$ cat config.mk
export PLATFORM = ihp-sg13g2
export DESIGN_NAME = serial_adder_ctrl
export DESIGN_NICKNAME = d
export VERILOG_FILES = /design/src/rtl/serial_adder_ctrl.sv
export SDC_FILE = /design/constraint.sdc
export NUM_CORES = 1
export LEC_CHECK = 0
export BUFFER_PORTS_ARGS = -buffer_cell sg13g2_buf_2
export CAP_MARGIN = 10
export CORE_ASPECT_RATIO = 0.8
export CORE_MARGIN = 20
export CORE_UTILIZATION = 49
export DETAILED_ROUTE_END_ITERATION = 8
export GPL_TIMING_DRIVEN = 0
export PLACE_DENSITY = 0.76
export SLEW_MARGIN = 20
export SYNTH_ARGS = -nofsm -noshare
export SYNTH_HDL_FRONTEND = slang
export SYNTH_SLANG_ARGS = --single-unit
$ cat constraint.sdc
create_clock -name clk -period 0.8 [get_ports clk]
set_input_delay 0.16 -clock clk [delete_from_list [all_inputs] [get_ports clk]]
set_output_delay 0.16 -clock clk [all_outputs]
set_load 0.05 [all_outputs]
$ cat src/rtl/serial_adder_ctrl.sv
// serial_adder_ctrl
//   Bit-serial WIDTH-bit adder: one full-adder cell plus a carry flip-flop,
//   processing the operands LSB-first at one bit per clock.
//   Ports:
//     clk, reset              clock; synchronous active-high reset
//     startValid/startReady   operand handshake (inA, inB, carryIn sampled on accept)
//     sum, carryOut           result, qualified by doneValid
//     doneValid/doneReady     result handshake
//     busy                    high while shifting or holding a result
module serial_adder_ctrl #(
    parameter int unsigned WIDTH = 8
) (
    input  logic             clk,
    input  logic             reset,
    input  logic             startValid,
    output logic             startReady,
    input  logic [WIDTH-1:0] inA,
    input  logic [WIDTH-1:0] inB,
    input  logic             carryIn,
    output logic [WIDTH-1:0] sum,
    output logic             carryOut,
    output logic             doneValid,
    input  logic             doneReady,
    output logic             busy
);

    localparam int unsigned CNT_W = $clog2(WIDTH);

    typedef enum logic [1:0] {
        IDLE  = 2'd0,
        SHIFT = 2'd1,
        DONE  = 2'd2
    } state_t;

    state_t           state;
    state_t           stateNext;
    logic [WIDTH-1:0] regA;
    logic [WIDTH-1:0] regB;
    logic [WIDTH-1:0] sumReg;
    logic             carryReg;
    logic [CNT_W-1:0] cnt;
    logic             faSum;
    logic             faCarry;
    logic             accept;
    logic             lastBit;

    // The single full-adder cell shared across all bit positions.
    always_comb begin
        faSum   = regA[0] ^ regB[0] ^ carryReg;
        faCarry = (regA[0] & regB[0]) | (carryReg & (regA[0] ^ regB[0]));
    end

    assign accept  = startValid && (state == IDLE);
    assign lastBit = (cnt == CNT_W'(WIDTH - 1));
    assign sum     = sumReg;

    always_ff @(posedge clk) begin
        if (reset) begin
            state <= IDLE;
        end else begin
            state <= stateNext;
        end
    end

    always_ff @(posedge clk) begin
        if (reset) begin
            regA     <= '0;
            regB     <= '0;
            sumReg   <= '0;
            carryReg <= 1'b0;
            cnt      <= '0;
        end else begin
            case (state)
                IDLE: begin
                    if (accept) begin
                        regA     <= inA;
                        regB     <= inB;
                        carryReg <= carryIn;
                        cnt      <= '0;
                    end
                end
                SHIFT: begin
                    // New sum bit enters at the MSB; after WIDTH shifts bit 0 sits at sum[0].
                    sumReg   <= {faSum, sumReg[WIDTH-1:1]};
                    carryReg <= faCarry;
                    regA     <= {1'b0, regA[WIDTH-1:1]};
                    regB     <= {1'b0, regB[WIDTH-1:1]};
                    cnt      <= cnt + CNT_W'(1);
                end
                default: begin
                end
            endcase
        end
    end

    always_comb begin
        stateNext  = state;
        startReady = 1'b0;
        busy       = 1'b0;
        doneValid  = 1'b0;
        carryOut   = 1'b0;
        case (state)
            IDLE: begin
                startReady = 1'b1;
                if (startValid) begin
                    stateNext = SHIFT;
                end
            end
            SHIFT: begin
                busy = 1'b1;
                if (lastBit) begin
                    stateNext = DONE;
                end
            end
            DONE: begin
                busy      = 1'b1;
                doneValid = 1'b1;
                carryOut  = carryReg;
                if (doneReady) begin
                    stateNext = IDLE;
                end
            end
            default: begin
                stateNext = IDLE;
            end
        endcase
    end

endmodule

$ cat ihp-sg13g2_excerpts/config.mk
# From ihp-sg13g2/config.mk (excerpt)
# The design's config.mk overrides what is set with ?=.
export DONT_USE_CELLS += \
sg13g2_lgcp_1 \
sg13g2_sighold \
sg13g2_slgcp_1 \
sg13g2_dfrbp_2
export IO_PLACER_V ?= Metal2
export IO_PLACER_H ?= Metal3
export CORE_MARGIN ?= 17.5
export PLACE_DENSITY ?= 0.65
export MIN_ROUTING_LAYER    ?= Metal2
export MAX_ROUTING_LAYER    ?= Metal5
$ cat ihp-sg13g2_excerpts/tech.lef
# From ihp-sg13g2/lef/sg13g2_tech.lef (excerpt)
LAYER Metal2
  TYPE ROUTING ;
  DIRECTION VERTICAL ;
  PITCH 0.48 ;
  WIDTH 0.20 ;
END Metal2
LAYER Metal3
  TYPE ROUTING ;
  DIRECTION HORIZONTAL ;
  PITCH 0.42 ;
  WIDTH 0.20 ;
END Metal3
LAYER Metal4
  TYPE ROUTING ;
  DIRECTION VERTICAL ;
  PITCH 0.48 ;
  WIDTH 0.20 ;
END Metal4
LAYER Metal5
  TYPE ROUTING ;
  DIRECTION HORIZONTAL ;
  PITCH 0.42 ;
  WIDTH 0.20 ;
END Metal5
# From ihp-sg13g2/lef/sg13g2_stdcell.lef (excerpt)
SITE CoreSite
  CLASS CORE ;
  SIZE 0.48 BY 3.78 ;
END CoreSite
$ cat ihp-sg13g2_excerpts/setRC.tcl
# From ihp-sg13g2/setRC.tcl (excerpt)
# Resistance in kohm and capacitance in pF, per um of wire. Final timing uses extracted values instead.
set_layer_rc -layer Metal2 -resistance 2.53519E-03 -capacitance 1.69121E-04
set_layer_rc -layer Metal3 -resistance 1.54329E-03 -capacitance 1.82832E-04
set_layer_rc -layer Metal4 -resistance 6.31424E-04 -capacitance 1.66454E-04
set_layer_rc -layer Metal5 -resistance 6.84051E-04 -capacitance 8.57431E-05
set_wire_rc -signal -resistance 2.07259E-03 -capacitance 1.73072E-04
set_wire_rc -clock -resistance 2.48603E-03 -capacitance 1.44812E-04
$ cat ihp-sg13g2_excerpts/cells.lib
/* An excerpt, not the whole library; the values are those that the flow read. It holds, for a
   selection of cell families, the type with the most total area after synthesis (run 1). It also
   covers part of the worst setup path after synthesis (run 1). Delay tables are given for some arcs
   of that path. Other cells, attributes and tables are omitted. */
/* ihp-sg13g2/lib/sg13g2_stdcell_typ_1p20V_25C.lib */
library (sg13g2_stdcell_typ_1p20V_25C) {
  delay_model : table_lookup;
  capacitive_load_unit (1,pf);
  leakage_power_unit : "1pW";
  time_unit : "1ns";
  voltage_unit : "1V";
  nom_temperature : 25;
  nom_voltage : 1.2;
  operating_conditions (sg13g2_stdcell_typ_1p20V_25C) {
    process : 1;
    temperature : 25;
    voltage : 1.2;
  }
  lu_table_template (TIMING_DELAY_7x7ds1) {
    variable_1 : input_net_transition;
    variable_2 : total_output_net_capacitance;
  }
  cell (sg13g2_a21oi_1) {
    area : 9.072;
    cell_leakage_power : 114.477;
    pin (Y) {
      direction : "output";
      function : "!((A1*A2)+B1)";
      max_capacitance : 0.3;
    }
    pin (A1) {
      direction : "input";
      capacitance : 0.00301392;
    }
    pin (A2) {
      direction : "input";
      capacitance : 0.00304949;
    }
    pin (B1) {
      direction : "input";
      capacitance : 0.00287829;
    }
  }
  cell (sg13g2_dfrbpq_1) {
    area : 48.9888;
    cell_leakage_power : 510.516;
    pin (Q) {
      direction : "output";
      function : "IQ";
      max_capacitance : 0.3;
      timing () {
        related_pin : "CLK";
        timing_sense : non_unate;
        timing_type : rising_edge;
        cell_rise (TIMING_DELAY_7x7ds1) {
          index_1 ("0.0186, 0.0966, 0.174, 0.3294, 0.6408, 1.263, 2.5074");
          index_2 ("0.001, 0.0234, 0.039, 0.0648, 0.108, 0.18, 0.3");
          values ( \
            "0.156312, 0.221556, 0.264872, 0.336742, 0.456284, 0.655461, 0.98727", \
            "0.193883, 0.259702, 0.303134, 0.374646, 0.494267, 0.693571, 1.02603", \
            "0.219552, 0.28525, 0.328671, 0.400172, 0.519756, 0.718981, 1.05283", \
            "0.258003, 0.323679, 0.367198, 0.438686, 0.558207, 0.75734, 1.0894", \
            "0.313349, 0.378983, 0.422406, 0.494019, 0.613563, 0.812697, 1.14462", \
            "0.389671, 0.455303, 0.498808, 0.570266, 0.689911, 0.889149, 1.22102", \
            "0.492522, 0.55849, 0.601935, 0.673454, 0.793027, 0.992345, 1.32417" \
          );
        }
      }
    }
    pin (CLK) {
      direction : "input";
      capacitance : 0.00276968;
    }
    pin (D) {
      direction : "input";
      capacitance : 0.00141962;
    }
    pin (RESET_B) {
      direction : "input";
      capacitance : 0.00508666;
    }
    ff (IQ,IQN) {
      clear : "RESET_B'";
      clocked_on : "CLK";
      next_state : "D";
    }
  }
  cell (sg13g2_inv_2) {
    area : 7.2576;
    pin (Y) {
      direction : "output";
      function : "!(A)";
      max_capacitance : 0.6;
      timing () {
        related_pin : "A";
        timing_sense : negative_unate;
        timing_type : combinational;
        cell_fall (TIMING_DELAY_7x7ds1) {
          index_1 ("0.0186, 0.0966, 0.174, 0.3294, 0.6408, 1.263, 2.5074");
          index_2 ("0.001, 0.0468, 0.078, 0.1296, 0.216, 0.36, 0.6");
          values ( \
            "0.0173028, 0.0716669, 0.106156, 0.163123, 0.258475, 0.417396, 0.68226", \
            "0.0342181, 0.117249, 0.15504, 0.213225, 0.308645, 0.46743, 0.732307", \
            "0.0429622, 0.15119, 0.195612, 0.259395, 0.357625, 0.516723, 0.781222", \
            "0.0539328, 0.201876, 0.259013, 0.336465, 0.4471, 0.613105, 0.878538", \
            "0.0687964, 0.27678, 0.354385, 0.456963, 0.594909, 0.787725, 1.07158", \
            "0.0883517, 0.380479, 0.491683, 0.632519, 0.819937, 1.06572, 1.40555", \
            "0.113438, 0.515765, 0.676644, 0.88139, 1.14059, 1.48104, 1.92428" \
          );
        }
      }
    }
    pin (A) {
      direction : "input";
      capacitance : 0.00567488;
    }
  }
  cell (sg13g2_nand2_1) {
    area : 7.2576;
    cell_leakage_power : 81.2456;
    pin (Y) {
      direction : "output";
      function : "!(A*B)";
      max_capacitance : 0.3;
    }
    pin (A) {
      direction : "input";
      capacitance : 0.00288593;
    }
    pin (B) {
      direction : "input";
      capacitance : 0.00297812;
    }
  }
}
; Cells and area after synthesis (run 1), for the excerpt's cell types
[synth_cell_usage]
columns = cell, n, area_um2
row1 = dfrbpq_1, 30, 1469.7
row2 = a21oi_1, 27, 244.9
row3 = nand2_1, 31, 225.0
row4 = inv_2, 1, 7.3
row5 = types not in the excerpt (24), 74, 811.0
row6 = all cells, 163, 2757.8

; Worst setup path after synthesis (run 1), arc by arc
; Ideal clock, no wire load.
[synth_launch]
path_kind = reg2out
launch_clock_arrival_ns = 0.0000
[synth_path_arcs]
columns = cell, pins, edge_in_out, in_slew_ns, fanout, output_load_pF, cell_delay_ns
row1 = dfrbpq_1, CLK -> Q, rise -> rise, 0.0000, 6, 0.0233, 0.2121
row2 = inv_2, A -> Y, rise -> fall, 0.1027, 4, 0.0121, 0.0555
row3 = nor2_1, A -> Y, fall -> rise, 0.0387, 4, 0.0580, 0.3801
row4 = and2_1, B -> X, rise -> rise, 0.4854, 1, 0.0500, 0.3253
[synth_capture]
arrival_time_ns = 0.9729
t_required_ns = 0.6400
setup_slack_ns = -0.3329

==> flow_summary.json, run 1 <==
{
  "status": "finished with violations",
  "violations": "negative setup slack",
  "critPathKind": "flip-flop to primary output",
  "synthCells": 163,
  "ctsRootBufferMaster": "buf_4",
  "start_util_pct": 51.4,
  "cp_max_fo": 3,
  "max_slew.worst_pin.slew_ps": 205,
  "ys_types": 28,
  "placed_area_um2": 3390,
  "routed_wl_mm": 7.49,
  "timing.rr.start": "state[1]",
  "totalPowerFinal_mw": 3.59,
  "insertedDiodeCount": 0,
  "min-delay-start": "inB[4]",
  "maxSlewHeadroom_pct": 91.8,
  "clkSlewWorstSetupHoldPaths_ps": 50,
  "p_per_area_nw_per_um2": 847,
  "rsz0062_at_grt": "true",
  "die_h_um": 107,
  "startpoint_type": "flip-flop",
  "final_cell_area_um2": 4240,
  "netlist_area_um2": 2760,
  "numCtsBuffers": 9,
  "grt_pass1_wl_mm": 10.7,
  "dr.pass1.iters": 4,
  "htreeDepth": 3,
  "globalplace.congestion": 0.501,
  "grt_pass1_vias": 1579,
  "drv_fanout": 0,
  "drv_slew": 0,
  "grt_start_max_net_pins": 9,
  "fin_crit_sh_pct": 137,
  "cts.sinks": 30,
  "grtUsageTotal_pct": 7.59,
  "io_buffer_count": 32,
  "cts_tree": "done",
  "ys_warn_count": 1,
  "required_ps": 640,
  "area_growth_pct": 53.8,
  "syn_area_per_cell_um2": 16.9,
  "hold_end": "regB[4]",
  "ant_nets": 0,
  "die_w_um": 124,
  "synth-seq-cells": 30,
  "reg2reg_slack_ps": -290,
  "min_period_ps": 1100,
  "ir_drop_mv": 15.0,
  "viasPerCell": 5.85,
  "drive_above_1_share_pct": 32.1,
  "wl_per_cell_um": 27.6,
  "p_leak_nw": 114,
  "fin_ws_ps": -298,
  "worst_setup_path_end_kind": "primary output",
  "ys_seq_area_share_pct": 53.3,
  "setup-violations-final": 34,
  "insertion_delay_ps": 230,
  "fin_worst_skew_ps": 6.81,
  "cap_violations": 0,
  "finalHoldViolations": 0,
  "drc_errors": 0,
  "dieArea_um2": 13300,
  "worstReg2RegEnd": "regB[6]",
  "hpwl_mm": 4.47,
  "rows": 17,
  "arrival_ps": 940,
  "fmax_ghz": 0.911,
  "drt_iter0_drc": 123,
  "pin_count": 33,
  "fillers": 203,
  "final_util_pct": 79.0,
  "hold_depth": 3,
  "setup_tns_ps": -7090,
  "hold_path_class": "input port to flip-flop",
  "ctsLongestPathBuffers": 2,
  "nWellTaps": 0,
  "nets": 288,
  "core_area_um2": 5370,
  "overflow": 0,
  "synth_ff_type": "dfrbpq_1",
  "antenna_found_initial": 0,
  "worst-r2r-cell-count": 7,
  "dr_total_vias": 1586
}
placed cells by master, fill, tap and decap left out, drive strengths merged, types with 3 or more instances in the layout:
| master | synthesis | routed |
|---|---|---|
| a21oi | 28 | 28 |
| nand2b | 3 | 3 |
| nor2 | 8 | 8 |
| o21ai | 4 | 4 |
| buf | 12 | 89 |
| nand2 | 31 | 31 |
| a221oi | 14 | 14 |
| and2 | 3 | 3 |
| inv | 17 | 19 |
| dfrbpq | 30 | 30 |
| tiehi | 1 | 30 |
synth_stat cells (2+ instances only):
| library cell | n | area share [%] |
|---|---|---|
| buf_4 | 3 | 1.6 |
| dfrbpq_1 | 30 | 53 |
| buf_8 | 5 | 4.3 |
| o21ai_1 | 4 | 1.3 |
| xnor2_1 | 2 | 1.1 |
| buf_1 | 3 | 0.79 |
| inv_1 | 15 | 3.0 |
| a221oi_1 | 14 | 7.4 |
| nand2_1 | 31 | 8.2 |
| nor2_1 | 7 | 1.8 |
| a21oi_1 | 27 | 8.9 |
| and2_1 | 3 | 0.99 |
| a22oi_1 | 2 | 0.79 |
| nand2b_1 | 3 | 0.99 |
through the flow:
| step | instances | hold slack (ps) | setup WS (ps) |
|---|---|---|---|
| 6_report | 271 | 113 | -298 |
| 5_1_grt | 271 | 102 | -344 |
| 4_1_cts | 269 | 114 | -281 |
| 3_5_place_dp | 234 | 295 | -338 |
| 3_3_place_gp | 224 | 285 | -106 |
| 2_1_floorplan | 192 | 273 | -73.2 |
state kept, by name, summed over array words and instances (netlist names):
| name | flops |
|---|---|
| sum | 8 |
| regA | 8 |
| carryReg | 1 |
| regB | 8 |
| state | 2 |
| cnt | 3 |
report_power, final:
| part | switching, mW | internal [mW] | total [mW] |
|---|---|---|---|
| sequential | 0.0415 | 2.12 | 2.16 |
| clock | 0.409 | 0.475 | 0.884 |
| combinational | 0.248 | 0.297 | 0.545 |
| total | 0.698 | 2.89 | 3.59 |
critical path, stage by stage (launching register included):
cell	delay, ps
dfrbpq_2	210
nand2b_1	120
buf_8	100
buf_16	70
buf_16	70
nand2b_1	50
buf_8	90
area by class of cell:
class                   count  area [µm²]  share of cell area, %
flip-flops and latches     30        1470                   34.7
repair buffers             64         956                   22.5
plain buffers              12         269                   6.33
clock inverters             2        10.9                  0.257
tie cells                  30         218                   5.13
clock buffers              13         160                   3.76
inverters                  17         111                   2.61
multi-input cells         103        1050                   24.6
what timing repair did:
action | in CTS | in global routing
hold buffers | 0 | 0
setup buffers | 21 | 4
setup endpoints to repair | 32 | 34
pin swaps | 11 | 12
resized for setup | 51 | 19
kinds of logic after synthesis:
family	count (synthesis)	share of synthesized area, %
simple gates	51	14.8
compound gates	49	19.3
flops	30	53.3
buf+inv	29	10.6
xor+xnor	2	1.05
mux	1	0.658
other cells	1	0.263
metal layers:
layer	up-vias	global-route usage [%]	wire (µm)
Metal1	766	-	-
Metal2	756	20.0	4120
Metal3	64	11.6	3050
Metal4	0	0.112	323
Metal5	-	0	0
worst max path at each step:
stage / start / to / slack, ps / cells past startpoint
2_1_floorplan: state[1] / busy / -70 / 3
3_3_place_gp: state[0] / regB[4] / -110 / 5
3_5_place_dp: state[0] / regA[6] / -340 / 6
4_1_cts: state[1] / busy / -280 / 6
5_1_grt: state[0] / carryOut / -340 / 5
6_report: state[1] / busy / -300 / 6
(Power assumes the default switching activity.)
==> run 2, diff against run 1 <==
--- a/config.mk
+++ b/config.mk
@@ -17,3 +17,4 @@
 export SYNTH_ARGS = -nofsm -noshare
 export SYNTH_HDL_FRONTEND = slang
 export SYNTH_SLANG_ARGS = --single-unit
+export TNS_END_PERCENT = 20
==> flow_summary.json, run 2 (synthesis results as in run 1) <==
{
  "numCtsBuffers": 9,
  "drv_fanout": 0,
  "violations": "negative setup slack",
  "cts.sinks": 30,
  "status": "finished with violations",
  "cap_violations": 0,
  "maxSlewHeadroom_pct": 91.9,
  "p_seq_share_pct": 61.4,
  "drt_iter0_drc": 125,
  "finalHoldViolations": 0,
  "internal_power_mw": 2.86,
  "grt_start_max_net_pins": 9,
  "placed_area_um2": 3390,
  "pwr-share-comb_pct": 14.1,
  "drive_above_1_share_pct": 33.2,
  "rows": 17,
  "nets": 282,
  "startpoint_type": "flip-flop",
  "drc_errors": 0,
  "ctsLongestPathBuffers": 2,
  "ant_nets": 0,
  "pin_count": 33,
  "overflow": 0,
  "wl_per_cell_um": 26.5,
  "start_util_pct": 51.4,
  "layout_commonest_cell": "buf_2",
  "required_ps": 860,
  "drv_slew": 0,
  "routed_wl_mm": 7.04,
  "insertedDiodeCount": 0,
  "hold_ws_ps": 124,
  "cp_max_fo": 8,
  "dieArea_um2": 13300,
  "antenna_found_initial": 0,
  "ctsRootBufferMaster": "buf_4",
  "fmax_ghz": 0.919,
  "rsz0062_at_grt": "true",
  "die_w_um": 124,
  "setup_tns_ps": -6190,
  "globalplace.congestion": 0.497,
  "swShare_pct": 19.0,
  "dr.pass1.iters": 4,
  "htreeDepth": 3,
  "min_period_ps": 1090,
  "layout_common_cells": "buf_2, nand2_1, tiehi",
  "cts_hold_repair.buffers": 0,
  "clkPwrFrac_pct": 24.5,
  "final_cell_area_um2": 4080,
  "dr_total_vias": 1566,
  "insertion_delay_ps": 220,
  "p_per_area_nw_per_um2": 864,
  "nWellTaps": 0,
  "grt_pass1_vias": 1485,
  "area_growth_pct": 48.0,
  "core_area_um2": 5370,
  "die_h_um": 107,
  "setup-violations-final": 34,
  "cp_slowest_cell": "dfrbpq_2",
  "io_buffer_count": 32,
  "hpwl_mm": 4.40,
  "clkSlewWorstSetupHoldPaths_ps": 40,
  "arrival_ps": 1150,
  "grt_pass1_wl_mm": 9.87,
  "p_leak_nw": 120,
  "max_slew.worst_pin.slew_ps": 202,
  "grtUsageTotal_pct": 7.03,
  "fin_ws_ps": -289,
  "viasPerCell": 5.91,
  "fin_worst_skew_ps": 5.60,
  "worst_setup_path_end_kind": "flip-flop",
  "cp_common_cell": "buf_8",
  "fin_crit_sh_pct": 136,
  "cts_tree": "done",
  "critPathKind": "flip-flop to flip-flop",
  "power_switching_mw": 0.668,
  "cpPeakStageDelay_ps": 220,
  "ir_drop_mv": 5.38,
  "fillers": 202,
  "crit_chain": "buf_8, o21ai_1, buf_4, buf_8, buf_16, a21oi_2, a221oi_1",
  "hold_path_class": "input port to flip-flop"
}
## run 2: per-layer routing
| metal | up-vias | track usage [%] | routed length, µm |
|---|---|---|---|
| Metal1 | 751 | - | - |
| Metal2 | 744 | 18.7 | 3670 |
| Metal5 | - | 0 | 0 |
| Metal4 | 0 | 0.0375 | 442 |
| Metal3 | 71 | 10.7 | 2930 |
## run 2: power by group through the flow
stage	Sequential [mW]	Clock, mW	Combinational (mW)
floorplan	2.18	0	0.225
global placement	2.18	0	0.315
detailed placement	2.18	0	0.341
CTS	2.16	0.878	0.420
global route	2.17	0.942	0.536
finish	2.17	0.864	0.495
## run 2: path summary, 6_finish.rpt
| kind | start | to | slack [ps] | cells after the start |
|---|---|---|---|---|
| max | state[0] | regB[6] | -290 | 7 |
| max reg2reg | state[0] | regB[6] | -290 | 7 |
| min | inA[5] | regA[5] | 120 | 3 |
| min reg2reg | regB[3] | regB[3] | 310 | 2 |
## run 2: cell type report
class | instances | area (µm²) | share of cell area, %
Multi-Input combinational cell | 103 | 1070 | 26.1
Timing Repair Buffer | 58 | 811 | 19.9
Clock buffer | 13 | 160 | 3.91
Buffer | 12 | 232 | 5.69
Tie cell | 30 | 218 | 5.34
Clock inverter | 2 | 10.9 | 0.267
Inverter | 17 | 111 | 2.71
Sequential cell | 30 | 1470 | 36.1
## run 2: critical path: cells and delay by family, from the launching register on
| family | cells | cell delay [ps] |
|---|---|---|
| AOI/OAI and AO/OA | 3 | 330 |
| buffers and inverters | 4 | 390 |
| DFF | 1 | 220 |
## run 2: timing repair
| item | CTS | global route |
|---|---|---|
| pin swaps | 11 | 21 |
| setup endpoints to repair | 32 | 33 |
| setup buffers | 11 | 5 |
| resized for setup | 27 | 28 |
## run 2: stage by stage
step / util [%] / cells / power, mW / worst slack (ps)
6_report: 76.0 / 265 / 3.52 / -289
3_3_place_gp: 61.8 / 224 / 2.49 / -112
2_1_floorplan: - / 192 / 2.41 / -73.2
5_1_grt: 76.0 / 265 / 3.65 / -354
4_1_cts: 71.1 / 260 / 3.46 / -271
3_5_place_dp: 63.1 / 234 / 2.52 / -328
